==> config.mk <==
export PLATFORM = asap7
export DESIGN_NAME = demux_n_stream
export DESIGN_NICKNAME = d
export VERILOG_FILES = /design/src/rtl/demux_n_stream.sv
export SDC_FILE = /design/constraint.sdc
export NUM_CORES = 1
export LEC_CHECK = 0
export ABC_CLOCK_PERIOD_IN_PS = 255
export BUFFER_PORTS_ARGS = -buffer_cell BUFx2_ASAP7_75t_R
export CAP_MARGIN = 20
export CORE_MARGIN = 1.2
export CORE_UTILIZATION = 31
export CORNER = BC
export CTS_BUF_LIST = BUFx4_ASAP7_75t_R BUFx8_ASAP7_75t_R BUFx16f_ASAP7_75t_R
export CTS_CLUSTER_SIZE = 30
export DETAILED_ROUTE_END_ITERATION = 7
export PLACE_DENSITY = 0.57
export SYNTH_ARGS = -nofsm -noshare
export SYNTH_HDL_FRONTEND = slang
export SYNTH_SLANG_ARGS = --single-unit
==> constraint.sdc <==
# times in ps, capacitances in fF
create_clock -name clk -period 255 [get_ports clk]
set_input_delay 38.25 -clock clk [delete_from_list [all_inputs] [get_ports clk]]
set_output_delay 38.25 -clock clk [all_outputs]
set_load 1 [all_outputs]
==> src/rtl/demux_n_stream.sv <==
// demux_n_stream: routes one valid/ready stream to one of NUM_OUT channels, or to all of them on broadcast.
// Latency: 1 cycle from acceptance to out_valid; 1 beat/cycle per channel, drain and reload in the same cycle.
// Backpressure: in_ready = target slot free (all slots free for broadcast); illegal selects are always accepted and dropped.
//
// Ports:
//   clk, rst_n              clock (rising edge), asynchronous active-low reset
//   in_valid/in_ready       input handshake; in_data payload, in_sel target channel, in_bcast deliver to all
//   out_valid/out_ready     per-channel handshake, one bit per channel
//   out_data                channel k at [k*WIDTH +: WIDTH]; zero while the channel is idle
//   err_sel                 one-cycle pulse after a unicast beat with in_sel >= NUM_OUT is accepted
//   drop_cnt                (only with DEMUX_DROP_CNT_EN) saturating count of dropped illegal-select beats
//
// Build option: define DEMUX_DROP_CNT_EN to add the drop_cnt port and counter.
// Parameter rule: 2**SEL_W must be >= NUM_OUT, and NUM_OUT must be in 2..16.

module demux_n_stream #(
    parameter int WIDTH   = 16,
    parameter int NUM_OUT = 4,
    parameter int SEL_W   = 2
) (
    input  logic                       clk,
    input  logic                       rst_n,
    input  logic                       in_valid,
    output logic                       in_ready,
    input  logic [WIDTH-1:0]           in_data,
    input  logic [SEL_W-1:0]           in_sel,
    input  logic                       in_bcast,
    output logic [NUM_OUT-1:0]         out_valid,
    input  logic [NUM_OUT-1:0]         out_ready,
    output logic [NUM_OUT*WIDTH-1:0]   out_data,
`ifdef DEMUX_DROP_CNT_EN
    output logic [7:0]                 drop_cnt,
`endif
    output logic                       err_sel
);

    localparam int SEL_SPAN = 2 ** SEL_W;

    // Per-channel one-entry slots
    logic [NUM_OUT-1:0] r_valid;
    logic [WIDTH-1:0]   r_data [NUM_OUT];
    logic               r_err_sel;

    logic [NUM_OUT-1:0]  w_free;
    logic [SEL_SPAN-1:0] w_free_pad;
    logic                w_sel_legal;
    logic                w_accept;
    logic                w_drop;
    logic [NUM_OUT-1:0]  w_load;

    // A slot can take a new beat when empty or when it drains this cycle.
    assign w_free = ~r_valid | out_ready;

    // Select codes past NUM_OUT index padding bits that read as free, so the
    // lookup stays in range; those beats are dropped regardless.
    always_comb begin
        w_free_pad              = '1;
        w_free_pad[NUM_OUT-1:0] = w_free;
    end

    assign w_sel_legal = (int'(in_sel) < NUM_OUT);

    always_comb begin
        if (in_bcast) begin
            in_ready = &w_free;            // all-or-nothing broadcast
        end else if (w_sel_legal) begin
            in_ready = w_free_pad[in_sel];
        end else begin
            in_ready = 1'b1;               // illegal select: swallow the beat
        end
    end

    assign w_accept = in_valid & in_ready;
    assign w_drop   = w_accept & ~in_bcast & ~w_sel_legal;

    // in_valid gates every load, so an unknown in_sel while idle loads nothing.
    always_comb begin
        w_load = '0;
        for (int k = 0; k < NUM_OUT; k++) begin
            w_load[k] = w_accept & (in_bcast | (w_sel_legal & (int'(in_sel) == k)));
        end
    end

    always_ff @(posedge clk or negedge rst_n) begin
        if (!rst_n) begin
            r_valid   <= '0;
            r_err_sel <= 1'b0;
            for (int k = 0; k < NUM_OUT; k++) begin
                r_data[k] <= '0;
            end
        end else begin
            r_err_sel <= w_drop;
            for (int k = 0; k < NUM_OUT; k++) begin
                if (w_load[k]) begin
                    r_valid[k] <= 1'b1;
                    r_data[k]  <= in_data;
                end else if (r_valid[k] && out_ready[k]) begin
                    // Clear data on drain so idle channels present zero.
                    r_valid[k] <= 1'b0;
                    r_data[k]  <= '0;
                end
            end
        end
    end

    assign out_valid = r_valid;
    assign err_sel   = r_err_sel;

    for (genvar g = 0; g < NUM_OUT; g++) begin : g_out
        assign out_data[g*WIDTH +: WIDTH] = r_data[g];
    end

`ifdef DEMUX_DROP_CNT_EN
    logic [7:0] r_drop_cnt;

    always_ff @(posedge clk or negedge rst_n) begin
        if (!rst_n) begin
            r_drop_cnt <= '0;
        end else if (w_drop && (r_drop_cnt != 8'hFF)) begin
            r_drop_cnt <= r_drop_cnt + 8'd1;
        end
    end

    assign drop_cnt = r_drop_cnt;
`endif

endmodule

==> results of run 1 <==
[critical path, cell delays in order, from the launching register on]
cell	delay, ps
DFFASRHQNx1	54
OA22x2	27
AO32x1	26
OA21x2	14
AO21x1	15
BUFx2	14
[final cells by class]
type                    count  area [um^2]  area share, %
flip-flops and latches     68        25.78          42.34
clock buffers              13        1.545          2.538
inverters                  72        3.149          5.172
multi-input cells         157        16.84          27.66
clock inverters             3       0.2333         0.3831
tie cells                  69        3.018          4.957
repair buffers            103        7.698          12.64
well taps                  90        2.624          4.310
[synth_stat cells (2+ instances only)]
cell          n
AND4x1       48
AO21x1       47
AO21x2       20
AOI211x1     16
BUFx2        13
BUFx3         5
BUFx6f        4
DFFASRHQNx1  68
INVx1        72
NAND2x1       5
NAND2x2       2
NOR2x1        3
OA21x2        3
OR2x2         3
OR5x1         2
[power by group]
group          internal [mW]  switching, mW
logic                  0.245          0.242
registers              0.464         0.0435
clock network          0.152          0.146
total                  0.861          0.432
[final timing paths]
path | startpoint | to | slack, ps | depth (start not counted)
worst max register to register | out_valid[0] | out_data[62] | 55 | 4
worst min register to register | out_data[35] | out_data[35] | 50 | 2
worst max-delay path | out_valid[0] | in_ready | 18 | 5
max in group asynchronous | rst_n | out_data[52] | 180 | 2
min in group clk | in_data[5] | out_data[21] | 8 | 2
worst min-delay path | rst_n | out_data[24] | 5 | 1
[metal layers]
metal,global-route usage (%),up-vias,share of wire (%)
M7,0,-,0
M6,0,0,0
M5,1.317,0,1.9
M4,3.089,42,10
M3,12.82,265,47
M2,16.42,2110,41
M1,-,1333,-
[logic make-up after synthesis]
kind of cell / share of synthesized area [%]
other cells: 0.1825
compound gates: 20.16
simple gates: 14.96
buf+inv: 10.92
flops: 53.77
[registers in the layout, summed over array words and instances (netlist names)]
register	count
out_data	64
out_valid	4
[metrics by stage]
step	hold WS [ps]	total power [mW]	instances	instance area (um^2)	util [%]
after global placement	49.82	1.006	559	59.11	39.34
after detailed placement	49.89	1.008	559	59.11	39.34
after floorplan	21.35	0.8360	389	50.87	-
final	4.705	1.293	575	60.89	40.52
after CTS	4.873	1.305	575	60.89	40.52
after global routing	4.430	1.348	575	60.89	40.52
==> flow_metrics.py, run 1 <==
metrics = {
    "synth": {
        "syn_avg_cell_area_um2": 0.1489,
        "synth-seq-cells": 68,
        "yosysTopAreaCell": "DFFASRHQNx1",
        "yosys.cell_types.count": 26,
        "seq_area_frac_synth_pct": 53.77,
        "synth-main-ff-cell": "DFFASRHQNx1",
        "syn_inst": 322,
        "synth.area.top_cells": "DFFASRHQNx1 54%, AND4x1 10%, AO21x1 8.6%",
        "ys_warn_count": 1,
        "async_flop_share_pct": 100.0,
        "netlist.area_leader.share_pct": 53.77,
        "synth.cell_area_um2": 47.94,
    },
    "routing": {
        "wl_um": 1242,
        "drt_pass1_iterations": 3,
        "drc": 0,
        "wire_per_inst_um": 2.160,
        "ant_nets": 0,
        "drtIter0Drc": 64,
        "wl_m2_um": 514,
        "vias_per_cell": 6.522,
        "wl_m4_um": 124,
        "dr_wl_m3_um": 579,
        "dr_total_vias": 3750,
    },
    "floorplanning": {
        "ios": 96,
        "start_util_pct": 31.91,
        "die_width_um": 14.84,
        "num_rows": 45,
        "design.die.area_um2": 220.1,
        "die_h_um": 14.84,
        "core_um2": 150.2,
    },
    "grt": {
        "grt_util_all_layers_pct": 6.880,
        "overflow": 0,
        "grt_start_max_net_pins": 32,
        "grt_pass1_wl_um": 1911,
        "grt_pass1_vias": 3331,
    },
    "power_and_ir_drop": {
        "ir_drop_v": 0.004281,
        "leakagePower_nw": 26.01,
        "p_per_area_nw_per_um2": 21240,
    },
    "clock_tree": {
        "cts.clk_slew.worst_paths_ps": 16,
        "ctsRootBufferMaster": "BUFx4",
        "cts_hold_buf": 0,
        "numCtsBuffers": 9,
        "insertion_delay_ps": 47,
        "clock-sinks": 68,
        "cts.htree.levels": 3,
        "post_cts_resize_count": 0,
        "cts_setup_buffers": 0,
        "cts_tree": "done",
        "ctsLongestPathBuffers": 2,
    },
    "layout": {
        "final_nets": 506,
        "drive_gt1_share_pct": 31.13,
        "syn2layout_area_growth_pct": 27.01,
        "filler_cell_count": 791,
        "n_antenna_cell": 0,
        "final_common_cell": "BUFx2",
        "final_cell_mix": "94 x BUFx2, 72 x INVx1, 68 x DFFASRHQNx1, 68 x TIEHIx1, 48 x AND4x1",
    },
    "timing": {
        "min_period_over_period_pct": 92.93,
        "setup_slack_ps": 18.04,
        "rsz0062_at_grt": "no",
        "slew_headroom_pct": 69.75,
        "period_needed_ps": 237.0,
        "clock-skew-final_ps": 2.700,
        "tightest_slew_ps": 96.80,
        "fmax_ghz": 4.220,
        "fin_setup_tns_ps": 0,
        "final_hold_viol_count": 0,
        "slew_violations": 0,
        "setup_viol": 0,
    },
    "place": {
        "gp_congestion": 0.5552,
        "hpwl_um": 920.2,
        "pre_cts_slack_ps": 61.29,
        "numPortBuffers": 94,
    },
    "critical_path": {
        "cp.required_ps": 217,
        "cp-end-kind": "output pin",
        "crit_path_start_kind": "flop",
        "arrival_ps": 199,
        "cp_max_fo": 4,
        "worstSetupPathType": "flop to output pin",
    },
    "outcome": {
        "status": "completed",
    },
    "job": {
        "drv_cap": 0,
    },
    "min_path": {
        "hold_path.class": "primary input to async pin",
    },
}
No activity file was read; power rests on OpenSTA's default activity.
==> run 2, diff against run 1 <==
--- a/config.mk
+++ b/config.mk
@@ -8,6 +8,7 @@
 export ABC_CLOCK_PERIOD_IN_PS = 255
 export BUFFER_PORTS_ARGS = -buffer_cell BUFx2_ASAP7_75t_R
 export CAP_MARGIN = 20
+export CORE_ASPECT_RATIO = 0.6
 export CORE_MARGIN = 1.2
 export CORE_UTILIZATION = 31
 export CORNER = BC
@@ -15,6 +16,7 @@
 export CTS_CLUSTER_SIZE = 30
 export DETAILED_ROUTE_END_ITERATION = 7
 export PLACE_DENSITY = 0.57
+export SLEW_MARGIN = 15
 export SYNTH_ARGS = -nofsm -noshare
 export SYNTH_HDL_FRONTEND = slang
 export SYNTH_SLANG_ARGS = --single-unit
==> flow_metrics.py, run 2 (synthesized netlist as in run 1, its figures left out) <==
metrics = {
    "floorplanning": {
        "ios": 96,
        "design.die.area_um2": 222.0,
        "num_rows": 35,
        "core_um2": 151.0,
        "start_util_pct": 31.74,
        "die_h_um": 12.03,
        "die_width_um": 18.45,
    },
    "routing": {
        "wire_per_inst_um": 2.295,
        "wl_m2_um": 566,
        "dr_total_vias": 3686,
        "drc": 0,
        "ant_nets": 0,
        "drt_pass1_iterations": 3,
        "drtIter0Drc": 116,
        "wl_m4_um": 138,
        "dr_wl_m3_um": 522,
        "vias_per_cell": 6.641,
        "wl_um": 1274,
    },
    "critical_path": {
        "crit_path_max_incr_delay_ps": 54,
        "cp-end-kind": "output pin",
        "worstSetupPathType": "flop to output pin",
        "crit_slowest_cell": "DFFASRHQNx1",
        "cp_cell_sequence": "OA22x2, AO32x1, OA21x2, AO21x1, BUFx2",
        "startpoint": "out_valid[0]",
        "critical-path-top-delay-family": "compound AO/OA/AOI/OAI gates",
        "cp.required_ps": 217,
        "cp_max_fo": 4,
        "crit_path_start_kind": "flop",
        "worstPathBufferInverterCount": 1,
        "reg2reg_from": "out_valid[0]",
        "arrival_ps": 199,
    },
    "layout": {
        "syn2layout_area_growth_pct": 25.21,
        "filler_cell_count": 825,
        "n_antenna_cell": 0,
        "fin_util_pct": 39.74,
        "final_nets": 506,
        "final_cell_mix": "95 x BUFx2, 72 x INVx1, 68 x DFFASRHQNx1, 68 x TIEHIx1, 48 x AND4x1",
        "drive_gt1_share_pct": 31.13,
        "largest_reg_flops": 64,
        "final_common_cell": "BUFx2",
    },
    "timing": {
        "rsz0062_at_grt": "no",
        "min_period_over_period_pct": 93.21,
        "clock-skew-final_ps": 2.352,
        "setup_viol": 0,
        "tightest_slew_ps": 151.8,
        "fmax_ghz": 4.207,
        "fin_setup_tns_ps": 0,
        "slew_violations": 0,
        "final_hold_viol_count": 0,
        "period_needed_ps": 237.7,
        "slew_headroom_pct": 52.56,
    },
    "outcome": {
        "status": "completed",
    },
    "place": {
        "gp_congestion": 0.5378,
        "numPortBuffers": 94,
        "hpwl_um": 932.7,
    },
    "grt": {
        "overflow": 0,
        "grt_pass1_vias": 3326,
        "grt_start_max_net_pins": 69,
        "grt_util_all_layers_pct": 6.863,
        "grt_pass1_wl_um": 1906,
    },
    "clock_tree": {
        "insertion_delay_ps": 46,
        "cts.htree.levels": 3,
        "ctsLongestPathBuffers": 2,
        "cts_hold_buf": 0,
        "cts_setup_buffers": 0,
        "post_cts_resize_count": 0,
        "ctsRootBufferMaster": "BUFx4",
        "cts_tree": "done",
        "numCtsBuffers": 9,
        "cts.clk_slew.worst_paths_ps": 17,
        "clock-sinks": 68,
    },
    "min_path": {
        "hold_path.class": "primary input to flop",
        "min_from": "in_data[3]",
    },
    "power_and_ir_drop": {
        "ir_drop_v": 0.003997,
        "p_total_mw": 1.262,
        "leakagePower_nw": 25.66,
        "p_per_area_nw_per_um2": 21020,
    },
    "job": {
        "drv_cap": 0,
    },
}
==> run 2: cell count changes in the layout (fill, tap and decap cells not counted) <==
cell	previous run	this run
BUFx2	94	95
BUFx3	8	7
BUFx8	3	1
INVx2	0	4
INVx3	2	0
==> run 2: final timing paths <==
kind | to | slack [ps] | cells past startpoint
setup / recovery | in_ready | 17 | 5
hold / removal | out_data[19] | 9 | 2
setup reg to reg | out_data[15] | 49 | 5
hold reg to reg | out_data[34] | 50 | 2
max in group asynchronous | out_data[42] | 195 | 3
min in group asynchronous | out_data[36] | 11 | 3
==> run 2: layout make-up <==
cell class                      instances  area (um^2)  area share (%)
Clock buffer                           11        1.196           1.992
Clock inverter                          5       0.3208          0.5344
Inverter                               72        3.149           5.247
Multi-Input combinational cell        157        16.84           28.05
Sequential cell                        68        25.78           42.94
Tap cell                               70        2.041           3.401
Tie cell                               69        3.018           5.028
Timing Repair Buffer                  103        7.684           12.80
==> run 2: where the power goes <==
| group | total [mW] | leakage (nW) | switching (mW) | internal, mW |
|---|---|---|---|---|
| clock | 0.265 | 1.11 | 0.147 | 0.118 |
| sequential | 0.509 | 7.49 | 0.0450 | 0.464 |
| combinational | 0.488 | 17.1 | 0.243 | 0.245 |
==> run 2: layer usage <==
metal / part of all wire, % / track usage [%] / vias up
M4: 11 / 3.209 / 62
M6: 0 / 0 / 0
M1: - / - / 1333
M2: 44 / 17.62 / 2031
M7: 0 / 0 / -
M3: 41 / 11.21 / 260
M5: 3.7 / 2.017 / 0
==> run 2: per-stage QoR <==
step	setup WS, ps	area [um^2]	hold slack (ps)	cells
after floorplan	68.83	50.87	21.35	389
after global placement	54.82	58.44	50.13	538
after detailed placement	54.50	58.44	50.39	538
after CTS	15.52	59.95	7.961	554
after global routing	8.190	60.03	7.175	555
final	17.31	60.03	8.921	555
